--- src/rtl/alu_seq_core.sv ---
// Multi-cycle ALU: registered operands/opcode, start/busy/done handshake,
// single-cycle logic/add/sub, bit-serial shifts and a shift-add multiplier.
module alu_seq_core #(
  parameter int N = 16
) (
  input  logic         clk,
  input  logic         reset,
  input  logic [N-1:0] data_in,
  input  logic         load_A,
  input  logic         load_B,
  input  logic         load_Op,
  input  logic         start,
  output logic         busy,
  output logic         done,
  output logic [N-1:0] result,
  output logic [3:0]   flags
);

  localparam int CW = $clog2(N);

  typedef enum logic [2:0] {
    OP_ADD = 3'd0, OP_SUB = 3'd1, OP_OR  = 3'd2, OP_AND = 3'd3,
    OP_XOR = 3'd4, OP_SHL = 3'd5, OP_SRA = 3'd6, OP_MUL = 3'd7
  } op_e;

  typedef enum logic {S_IDLE, S_EXEC} state_e;

  state_e         r_state;
  op_e            r_op, r_wop;
  logic [N-1:0]   r_a, r_b, r_wa, r_wb;
  logic [N-1:0]   r_acc;    // shift operand, or high half of the product
  logic [N-1:0]   r_lo;     // multiplier bits, becoming the low half of the product
  logic [CW-1:0]  r_cnt;
  logic           r_carry;
  logic           r_busy, r_done;
  logic [N-1:0]   r_result;
  logic [3:0]     r_flags;

  logic [N:0]     w_sum, w_diff, w_mac;
  logic           w_fin, w_c, w_v, w_carry_nxt;
  logic [N-1:0]   w_res, w_acc_nxt, w_lo_nxt;

  assign w_sum  = {1'b0, r_wa} + {1'b0, r_wb};
  assign w_diff = {1'b0, r_wa} - {1'b0, r_wb};
  assign w_mac  = {1'b0, r_acc} + (r_lo[0] ? {1'b0, r_wa} : '0);

  // NOTE: every output of this block gets a default first so no latch is inferred.
  always_comb begin
    w_fin       = 1'b0;
    w_res       = r_acc;
    w_c         = 1'b0;
    w_v         = 1'b0;
    w_acc_nxt   = r_acc;
    w_lo_nxt    = r_lo;
    w_carry_nxt = r_carry;
    unique case (r_wop)
      OP_ADD: begin
        w_fin = 1'b1;
        w_res = w_sum[N-1:0];
        w_c   = w_sum[N];
        w_v   = (r_wa[N-1] == r_wb[N-1]) && (w_sum[N-1] != r_wa[N-1]);
      end
      OP_SUB: begin
        w_fin = 1'b1;
        w_res = w_diff[N-1:0];
        w_c   = w_diff[N];
        w_v   = (r_wa[N-1] != r_wb[N-1]) && (w_diff[N-1] != r_wa[N-1]);
      end
      OP_OR:  begin w_fin = 1'b1; w_res = r_wa | r_wb; end
      OP_AND: begin w_fin = 1'b1; w_res = r_wa & r_wb; end
      OP_XOR: begin w_fin = 1'b1; w_res = r_wa ^ r_wb; end
      OP_SHL: begin
        if (r_cnt == '0) begin
          w_fin = 1'b1;
          w_c   = r_carry;
        end else begin
          w_acc_nxt   = {r_acc[N-2:0], 1'b0};
          w_carry_nxt = r_acc[N-1];
        end
      end
      OP_SRA: begin
        if (r_cnt == '0) begin
          w_fin = 1'b1;
          w_c   = r_carry;
        end else begin
          w_acc_nxt   = {r_acc[N-1], r_acc[N-1:1]};
          w_carry_nxt = r_acc[0];
        end
      end
      OP_MUL: begin
        // The final partial product is folded in on the same edge that retires the result.
        w_acc_nxt = w_mac[N:1];
        w_lo_nxt  = {w_mac[0], r_lo[N-1:1]};
        if (r_cnt == '0) begin
          w_fin = 1'b1;
          w_res = w_lo_nxt;
          w_c   = |w_acc_nxt;
        end
      end
      default: w_fin = 1'b1;
    endcase
  end

  // NOTE: sequential state uses non-blocking assignments so all registers update together.
  always_ff @(posedge clk) begin
    if (reset) begin
      r_state  <= S_IDLE;
      r_op     <= OP_ADD;
      r_wop    <= OP_ADD;
      r_a      <= '0;
      r_b      <= '0;
      r_wa     <= '0;
      r_wb     <= '0;
      r_acc    <= '0;
      r_lo     <= '0;
      r_cnt    <= '0;
      r_carry  <= 1'b0;
      r_busy   <= 1'b0;
      r_done   <= 1'b0;
      r_result <= '0;
      r_flags  <= '0;
    end else begin
      r_done <= 1'b0;
      unique case (r_state)
        S_IDLE: begin
          if (load_A)  r_a  <= data_in;
          if (load_B)  r_b  <= data_in;
          if (load_Op) r_op <= op_e'(data_in[2:0]);
          if (start) begin
            // Snapshot uses pre-edge operands even when a load shares this edge.
            r_wa    <= r_a;
            r_wb    <= r_b;
            r_wop   <= r_op;
            r_acc   <= (r_op == OP_MUL) ? '0 : r_a;
            r_lo    <= r_b;
            r_cnt   <= (r_op == OP_MUL) ? CW'(N - 1) : r_b[CW-1:0];
            r_carry <= 1'b0;
            r_busy  <= 1'b1;
            r_state <= S_EXEC;
          end
        end
        S_EXEC: begin
          if (w_fin) begin
            r_result <= w_res;
            r_flags  <= {w_res[N-1], (w_res == '0), w_c, w_v};
            r_done   <= 1'b1;
            r_busy   <= 1'b0;
            r_state  <= S_IDLE;
          end else begin
            r_acc   <= w_acc_nxt;
            r_lo    <= w_lo_nxt;
            r_carry <= w_carry_nxt;
            r_cnt   <= r_cnt - CW'(1);
          end
        end
        default: r_state <= S_IDLE;
      endcase
    end
  end

  assign busy   = r_busy;
  assign done   = r_done;
  assign result = r_result;
  assign flags  = r_flags;

endmodule
--- config.mk ---
export PLATFORM = asap7
export DESIGN_NAME = alu_seq_core
export DESIGN_NICKNAME = d
export VERILOG_FILES = /design/src/rtl/alu_seq_core.sv
export SDC_FILE = /design/constraint.sdc
export NUM_CORES = 1
export LEC_CHECK = 0
export ABC_AREA = 1
export BUFFER_PORTS_ARGS = -buffer_cell BUFx3_ASAP7_75t_R
export CORE_MARGIN = 1.2
export CORE_UTILIZATION = 45
export CORNER = TC
export CTS_BUF_LIST = BUFx4_ASAP7_75t_R
export DETAILED_ROUTE_END_ITERATION = 10
export PLACE_DENSITY = 0.66
export SETUP_SLACK_MARGIN = 2.0
export SLEW_MARGIN = 20
export SYNTH_ARGS = -nofsm -noshare
export SYNTH_HDL_FRONTEND = slang
export SYNTH_SLANG_ARGS = --single-unit
export TNS_END_PERCENT = 100
--- constraint.sdc ---
# times in ps, capacitances in fF
create_clock -name clk -period 396 [get_ports clk]
set_clock_uncertainty 5 [all_clocks]
set_input_delay 79.2 -clock clk [delete_from_list [all_inputs] [get_ports clk]]
set_output_delay 79.2 -clock clk [all_outputs]
set_load 2 [all_outputs]
==> flow_summary.yaml, run 1 <==
grt:
  grtUsageTotal: 0.104
  grt_max_degree: 84
  grt_overflow: 0
  grt_pass1_vias: 10300
  grt_pass1_wl_um: 5640
clock_network:
  clkLatencyLatePin_ps: 81
  cts.sinks: 129
  clkTransAtPathRegs_ps: 30
  cts_buffers: 17
  cts_tree: "built"
  cts_hold_buf: 0
  ctsRootBufferMaster: "BUFx4"
  h-tree-depth: 4
  cts_buffer_depth: 2
drt:
  drt-initial-drc-count: 234
  wirelength_um: 3730
  viasPerCell: 7.60
  via_count: 11700
  wl_m2_um: 1550
  avgRoutedWirePerCell_um: 2.42
  m3WireLength_um: 1740
  dr.pass1.iters: 4
  drc: 0
  ant_nets: 0
  routed-wl-m4_um: 395
logic_synthesis:
  ys_async_sr_fraction: 0
  synth_cells: 1336
  syn-cell-area_um2: 153
  syn_nets: 1360
  syn_area_per_cell_um2: 0.115
  synth_cell_types: 41
  ys.warnings.count: 1
  ys_seq_area_frac: 0.246
  dominantRegCellSynth: "DFFHQNx1"
  synth-seq-cells: 129
run_status:
  status: "completed"
setup_path:
  crit_type: "flop to flop"
  worst-path-max-fanout: 7
  worstPathArrival_ps: 449
  startpoint_type: "flop"
  r2r_start: "r_wa[5]"
  rr_worst_depth: 12
  worstSetupEndpointType: "flop"
  required_ps: 464
  r2r_slack_ps: 14
  crit-reg2reg-capture: "flags[2]"
floorplan:
  fp-row-count: 67
  die_area_um2: 435
  initial_core_util: 0.461
  die_height_um: 20.8
  dieWidth_um: 20.8
  coreArea_um2: 332
  io_pins: 44
power:
  cellLeakagePower_uw: 0.144
  p_per_area_nw_per_um2: 7190
  pwr-share-seq: 0.384
  p_clk_frac: 0.238
  p_comb_frac: 0.378
  ir_drop_uv: 2220
  power_switching_share: 0.408
  internal_power_uw: 702
  power.switching_uw: 483
placed_design:
  port-buffer-count: 43
  hpwl_um: 2920
  gp_congestion: 0.611
  place_area_um2: 160
final_layout:
  antenna_cells: 0
  fin_area_um2: 165
  area_growth_syn_to_layout_pct: 7.61
  finalNetCount: 1415
  drive_gt1_frac: 0.296
sta:
  finalHoldViolations: 0
  fmax_ghz: 2.62
  slew_violations: 0
  period_share: 0.964
  final-setup-viol-count: 0
  max_slew.worst_pin.slew_ps: 165
  min_period_ps: 382
  max-slew-margin-rel: 0.484
  rsz0062_at_grt: "yes"
  setup_tns_ps: 0
worst_hold_path:
  min_to: "r_a[6]"
  hold_class: "primary input to flop"
  hold_path.startpoint: "data_in[6]"
  worstHoldPathCells: 2
run:
  drv_cap: 0
==> critical path, stage by stage, from the launching register on <==
cell and delay (ps):
DFFHQNx1 92, INVx1 37, NAND2x1 29, AOI21x1 21, AOI21x1 19, OAI21x1 21
AOI21x1 26, OAI21x1 23, AND2x2 27, NOR2x1 12, AOI211x1 19, NAND3x1 29
AOI21x1 12
==> routing by layer <==
metal  share of wire  track usage  vias up
M3              0.47        0.199      677
M6                 0            0        0
M2              0.42        0.265     6425
M4              0.11       0.0285       55
M1                 -            -     4523
M7                 0            0        -
M5             0.011       0.0138        2
==> state kept, by name (all words and copies together) (netlist names), 3 cells and up <==
name / cells
flags: 3
r_a: 16
r_acc: 16
r_b: 16
r_cnt: 4
r_lo: 16
r_op: 3
r_wa: 16
r_wb: 16
r_wop: 3
result: 16
==> stage by stage <==
step	setup WS, ps	total power, uW	hold WS (ps)	instances	util
final	14.2	1190	21.2	1538	0.496
after global routing	-0.200	1220	14.4	1538	0.496
after CTS	10.1	1180	19.0	1525	0.492
after detailed placement	13.7	912	48.5	1493	0.480
after global placement	17.5	910	48.6	1493	0.480
after floorplan	4.19	851	46.6	1336	-
==> logic make-up (layout without fill, tap and decap cells) <==
| family | after synthesis | count (layout) | share of synthesized area |
|---|---|---|---|
| xor+xnor | 40 | 40 | 0.0423 |
| compound gates | 469 | 469 | 0.345 |
| fa+ha+maj | 5 | 5 | 0.00524 |
| buf+inv | 273 | 341 | 0.101 |
| simple gates | 420 | 420 | 0.261 |
| flops | 129 | 129 | 0.246 |
==> synth_stat cells (11+ instances only) <==
| cell type | instances | area (um^2) |
|---|---|---|
| DFFHQNx1 | 129 | 37.6 |
| INVx1 | 181 | 7.92 |
| OR3x1 | 18 | 1.57 |
| AOI21x1 | 84 | 9.80 |
| AO32x1 | 15 | 1.75 |
| OAI22x1 | 15 | 2.19 |
| OA211x2 | 61 | 7.12 |
| AO22x1 | 11 | 1.44 |
| NAND2x1 | 181 | 15.8 |
| BUFx3 | 14 | 1.22 |
| XOR2x2 | 20 | 3.21 |
| NOR2x1 | 130 | 11.4 |
| BUFx2 | 50 | 3.65 |
| AND2x2 | 33 | 2.89 |
| OA21x2 | 97 | 9.90 |
| NAND3x1 | 12 | 1.92 |
| AND3x1 | 13 | 1.14 |
| XNOR2x2 | 16 | 2.57 |
| INVx2 | 11 | 0.642 |
| OAI21x1 | 87 | 10.1 |
| AO21x1 | 76 | 6.65 |
==> cell usage in the layout, fill, tap and decap left out, drive strengths merged <==
cell type,count
BUF,131
AOI21,84
OAI21,87
AOI22,7
AND4,1
FA,2
AO221,5
AOI211,7
AO32,15
CKINVDC,3
MAJ,3
DFFHQN,129
OA21,97
NAND2,190
XOR2,21
OA211,61
OR3,18
NOR3,10
AND2,35
NOR2,139
AO22,11
XNOR2,19
AOI221,4
OAI22,15
AND3,13
NAND3,14
AO21,76
INV,207
==> how the worst max path moves through the flow <==
| stage | start | endpoint | slack, ps |
|---|---|---|---|
| 6_report | r_wa[5] | flags[2] | 14 |
| 5_1_grt | r_wb[0] | flags[2] | -0.2 |
| 4_1_cts | r_lo[0] | flags[1] | 10 |
| 3_5_place_dp | r_wb[0] | flags[2] | 14 |
| 3_3_place_gp | r_wb[0] | flags[2] | 18 |
| 2_1_floorplan | r_wa[1] | flags[2] | 4 |
==> power groups by stage <==
| stage | clock [uW] | sequential (uW) | combinational [uW] |
|---|---|---|---|
| 2_1_floorplan | 0 | 458 | 393 |
| 3_5_place_dp | 0 | 471 | 441 |
| 6_report | 282 | 455 | 449 |
| 4_1_cts | 284 | 455 | 442 |
| 3_3_place_gp | 0 | 470 | 440 |
| 5_1_grt | 297 | 457 | 469 |
==> area by class of cell <==
cell class / instances / area (um^2)
multi-input combinational: 934 / 100
fill: 1759 / 167
timing repair buffer: 114 / 10.5
clock inverter: 15 / 2.19
clock buffer: 17 / 1.74
inverter: 195 / 8.84
sequential: 129 / 37.6
tap: 134 / 3.91
==> what timing repair did <==
action                                  in CTS  in global routing
gates resized for setup                      0                  5
endpoints found under the setup margin       0                  3
setup buffers                                0                 13
No activity file was read; power rests on OpenSTA's default activity.
==> run 2, diff against run 1 <==
- CTS_BUF_LIST: BUFx4_ASAP7_75t_R -> BUFx16f_ASAP7_75t_R
- SLEW_MARGIN: 20 -> 25
==> flow_summary.yaml, run 2 (synthesis gave the netlist of run 1 again) <==
drt:
  dr.pass1.iters: 5
  ant_nets: 0
  wirelength_um: 3750
  drc: 0
  viasPerCell: 7.64
  drt-initial-drc-count: 202
  via_count: 11800
  avgRoutedWirePerCell_um: 2.43
floorplan:
  io_pins: 44
  initial_core_util: 0.461
  fp-row-count: 67
  dieWidth_um: 20.8
  die_height_um: 20.8
  die_area_um2: 435
  coreArea_um2: 332
power:
  power_uw: 1500
  ir_drop_uv: 4730
  cellLeakagePower_uw: 0.152
  p_per_area_nw_per_um2: 8830
final_layout:
  finalNetCount: 1416
  final_common_cell: "NAND2x1"
  final_cell_mix: "NAND2x1, INVx1, NOR2x1"
  antenna_cells: 0
  post-route-util: 0.510
  fillCellCount: 1714
  drive_gt1_frac: 0.297
  area_growth_syn_to_layout_pct: 10.5
grt:
  grt_use_m3: 0.200
  grt_max_degree: 84
  grtUsageTotal: 0.104
  grt_pass1_vias: 10300
  grtUsagem4: 0.0295
  grt_pass1_wl_um: 5660
  globalRoute.busiestLayer: "M2"
  grt_overflow: 0
  grtUsagem2: 0.264
sta:
  max_slew.worst_pin.slew_ps: 134
  period_share: 0.964
  slew_violations: 0
  min_period_ps: 382
  fmax_ghz: 2.62
  final-setup-viol-count: 0
  max-slew-margin-rel: 0.582
  finalHoldViolations: 0
run_status:
  status: "completed"
setup_path:
  r2r_slack_ps: 14
  worstPathArrival_ps: 421
  worst-path-max-fanout: 4
  worstSetupEndpointType: "flop"
  startpoint_type: "flop"
  required_ps: 435
  crit_type: "flop to flop"
clock_network:
  cts_hold_buf: 0
  h-tree-depth: 4
  cts_buffer_depth: 2
  ctsRootBufferMaster: "BUFx16f"
  cts_tree: "built"
  clkTransAtPathRegs_ps: 14
  cts.sinks: 129
  clkLatencyLatePin_ps: 64
  cts_buffers: 17
worst_hold_path:
  hold_class: "primary input to flop"
run:
  drv_cap: 0
placed_design:
  port-buffer-count: 43
  gp_congestion: 0.611
  hpwl_um: 2920
-- run 2: changes by cell type in the layout (fill, tap and decap cells not counted) --
cell / delta
INVx5: +1
BUFx4: -17
BUFx16f: +20
INVx4: -4
BUFx6f: -1
BUFx3: +2
-- run 2: final timing paths --
check | depth (start not counted) | start | endpoint
hold / removal | 2 | data_in[6] | r_a[6]
setup reg to reg | 15 | r_wb[0] | flags[2]
setup / recovery | 15 | r_wb[0] | flags[2]
hold reg to reg | 1 | result[9] | result[9]
-- run 2: worst max-delay path, cell delays in order, from the launching register on --
cell      delay [ps]
DFFHQNx1          68
NOR2x2            20
FAx1              30
INVx1             23
NAND2x1           23
AOI21x1           24
AOI21x1           24
INVx1             18
AOI21x1           18
AND2x2            24
OAI21x1           11
NOR2x1            23
NAND2x2           12
NOR2x1            14
NAND3x1           13
AOI21x1           13
-- run 2: per-layer routing --
metal  part of all wire  wire length [um]
M7                    0                 0
M6                    0                 0
M5               0.0093                35
M4                 0.11               407
M3                 0.47              1750
M2                 0.42              1560
-- run 2: area by class of cell --
| type | count | area (um^2) | share of cell area |
|---|---|---|---|
| multi-input cells | 934 | 100 | 0.591 |
| flip-flops and latches | 129 | 37.6 | 0.222 |
| repair buffers | 115 | 10.5 | 0.0622 |
| inverters | 195 | 8.85 | 0.0523 |
| clock buffers | 20 | 6.42 | 0.0379 |
| well taps | 134 | 3.91 | 0.0231 |
| clock inverters | 12 | 1.92 | 0.0114 |
-- run 2: what timing repair did --
| action | in CTS | in global routing |
|---|---|---|
| setup endpoints to repair | 0 | 3 |
| setup buffers | 0 | 14 |
| resized for setup | 0 | 6 |
-- run 2: power by group --
group	internal [uW]	switching [uW]
clock network	364	218
logic	182	269
registers	428	33.5
-- run 2: through the flow --
stage | setup WS (ps) | setup TNS, ps | hold slack, ps | area [um^2] | cells
floorplan | 4.19 | 0 | 46.6 | 153 | 1336
global placement | 17.5 | 0 | 48.6 | 160 | 1493
detailed placement | 13.7 | 0 | 48.5 | 160 | 1493
CTS | 11.3 | 0 | 39.6 | 168 | 1525
global route | -0.513 | -0.513 | 39.0 | 169 | 1539
finish | 14.3 | 0 | 42.0 | 169 | 1539
==> run 3, diff against run 2 <==
- PLACE_DENSITY: 0.66 -> 0.63
- clock period: 396 -> 357 ps (I/O delays scaled with it)
==> flow_summary.yaml, run 3 (synthesis gave the netlist of run 1 again) <==
run_status:
  status: "finished, violations left"
  violations: "setup timing"
sta:
  period_share: 1.05
  max_slew.worst_pin.slew_ps: 124
  worst_slack_ps: -18.4
  slew_violations: 0
  hold_ws_ps: 36.3
  finalHoldViolations: 0
  max-slew-margin-rel: 0.614
  final-setup-viol-count: 7
  min_period_ps: 375
  fmax_ghz: 2.66
  rsz0062_at_grt: "yes"
  setup_tns_ps: -57.6
power:
  cellLeakagePower_uw: 0.176
  ir_drop_uv: 5070
  p_per_area_nw_per_um2: 9010
clock_network:
  clkLatencyLatePin_ps: 63
  cts_tree: "built"
  cts_buffer_depth: 2
  ctsRootBufferMaster: "BUFx16f"
  cts_buffers: 17
  cts.sinks: 129
  cts_hold_buf: 0
  h-tree-depth: 4
  clkTransAtPathRegs_ps: 11
placed_design:
  gp_congestion: 0.609
  dp.cells: 1622
  hpwl_um: 3070
  port-buffer-count: 43
  post-place-ws_ps: -25.8
floorplan:
  dieWidth_um: 20.8
  initial_core_util: 0.461
  die_area_um2: 435
  fp-row-count: 67
  die_height_um: 20.8
  coreArea_um2: 332
  io_pins: 44
final_layout:
  multi_input_area_um2: 101
  antenna_cells: 0
  area_growth_syn_to_layout_pct: 18.7
  final_cell_mix: "BUFx3, NAND2x1, INVx1"
  register_area_um2: 37.7
  final_common_cell: "BUFx3"
  post-route-util: 0.547
  fillCellCount: 1783
  finalNetCount: 1557
  stdcell_count: 1677
  drive_gt1_frac: 0.377
setup_path:
  crit_start: "r_wa[0]"
  crit_type: "flop to flop"
  crit-reg2reg-capture: "result[15]"
  startpoint_type: "flop"
  rr_worst_depth: 14
  worst-path-max-fanout: 3
  r2r_slack_ps: -18
  worstPathArrival_ps: 409
  worstSetupEndpointType: "flop"
  r2r_start: "r_wa[0]"
  cp_cell_sequence: "BUFx3 > NOR2x2 > BUFx3 > BUFx3 > NOR2x2 > OAI21x1 > INVx1 > OAI21x1 > NAND3x1 > NAND2x1 > XOR2x2 > AOI211x1 > BUFx3 > OAI22x1"
  crit_slowest_cell: "DFFHQNx1"
  worst_path_most_repeated_cell: "BUFx3"
  required_ps: 391
  slowest_delay_ps: 58
grt:
  grt_overflow: 0
  grt_max_degree: 38
  grt_pass1_vias: 10700
  grt_pass1_wl_um: 5880
  grtUsageTotal: 0.108
worst_hold_path:
  worstHoldPathCells: 2
  hold_class: "primary input to flop"
  hold_path.startpoint: "data_in[8]"
  min_to: "r_b[8]"
drt:
  m3WireLength_um: 1850
  ant_nets: 0
  drc: 0
  wl_m2_um: 1630
  wirelength_um: 3900
  viasPerCell: 7.39
  routed-wl-m4_um: 361
  avgRoutedWirePerCell_um: 2.32
  via_count: 12400
  dr.pass1.iters: 4
  drt-initial-drc-count: 288
run:
  drv_cap: 0
[run 3: cell count changes in the layout (fill, tap and decap cells not counted), moves of 3 or more]
| cell | before | now |
|---|---|---|
| NOR2x1 | 130 | 121 |
| BUFx6f | 4 | 22 |
| NOR2x2 | 9 | 18 |
| DFFHQNx1 | 127 | 124 |
| BUFx3 | 109 | 232 |
| NAND2x2 | 9 | 14 |
| INVx6 | 3 | 0 |
| INVx1 | 179 | 171 |
| NAND2x1 | 181 | 176 |
| DFFHQNx2 | 2 | 5 |
| INVx5 | 3 | 0 |
| INVx2 | 14 | 29 |
[run 3: report_power, final]
group / total, uW / switching [uW] / internal [uW] / leakage [uW]
registers: 508 / 32.6 / 476 / 0.0293
clock network: 552 / 201 / 350 / 0.00980
logic: 578 / 323 / 254 / 0.137
total: 1640 / 557 / 1080 / 0.176
[run 3: worst max-delay path by stage]
| stage | endpoint |
|---|---|
| global placement | flags[2] |
| CTS | flags[2] |
| floorplan | flags[2] |
| detailed placement | flags[2] |
| finish | result[15] |
| global route | flags[2] |
[run 3: cell type report]
type,instances,area share
multi-input cells,934,0.555
well taps,134,0.0215
flip-flops and latches,129,0.207
inverters,195,0.0498
repair buffers,256,0.131
clock inverters,11,0.00361
clock buffers,18,0.0318
[run 3: per-layer routing]
metal	global-route usage	part of all wire	vias up
M1	-	-	4803
M2	0.276	0.42	6804
M3	0.207	0.47	743
M4	0.0238	0.093	48
M5	0.0193	0.014	0
M6	0	0	0
M7	0	0	-
[run 3: critical path, delay by kind of cell (launching register included)]
| kind | cells | cell delay [ps] |
|---|---|---|
| compound gates | 4 | 88 |
| xor+xnor | 1 | 26 |
| buf+inv | 5 | 113 |
| flops | 1 | 58 |
| simple gates | 4 | 62 |
[run 3: through the flow]
stage | power, uW | instance area [um^2]
detailed placement | 1070 | 172
global placement | 1070 | 172
floorplan | 945 | 153
finish | 1640 | 182
global route | 1680 | 182
CTS | 1630 | 179
[run 3: timing repair]
action                     4_1_cts  5_1_grt
resized for setup               11       30
pin swaps                       27       36
setup buffers                    9       16
setup endpoints to repair       13       19
hold endpoints to repair         0        0
gates cloned                     0        1
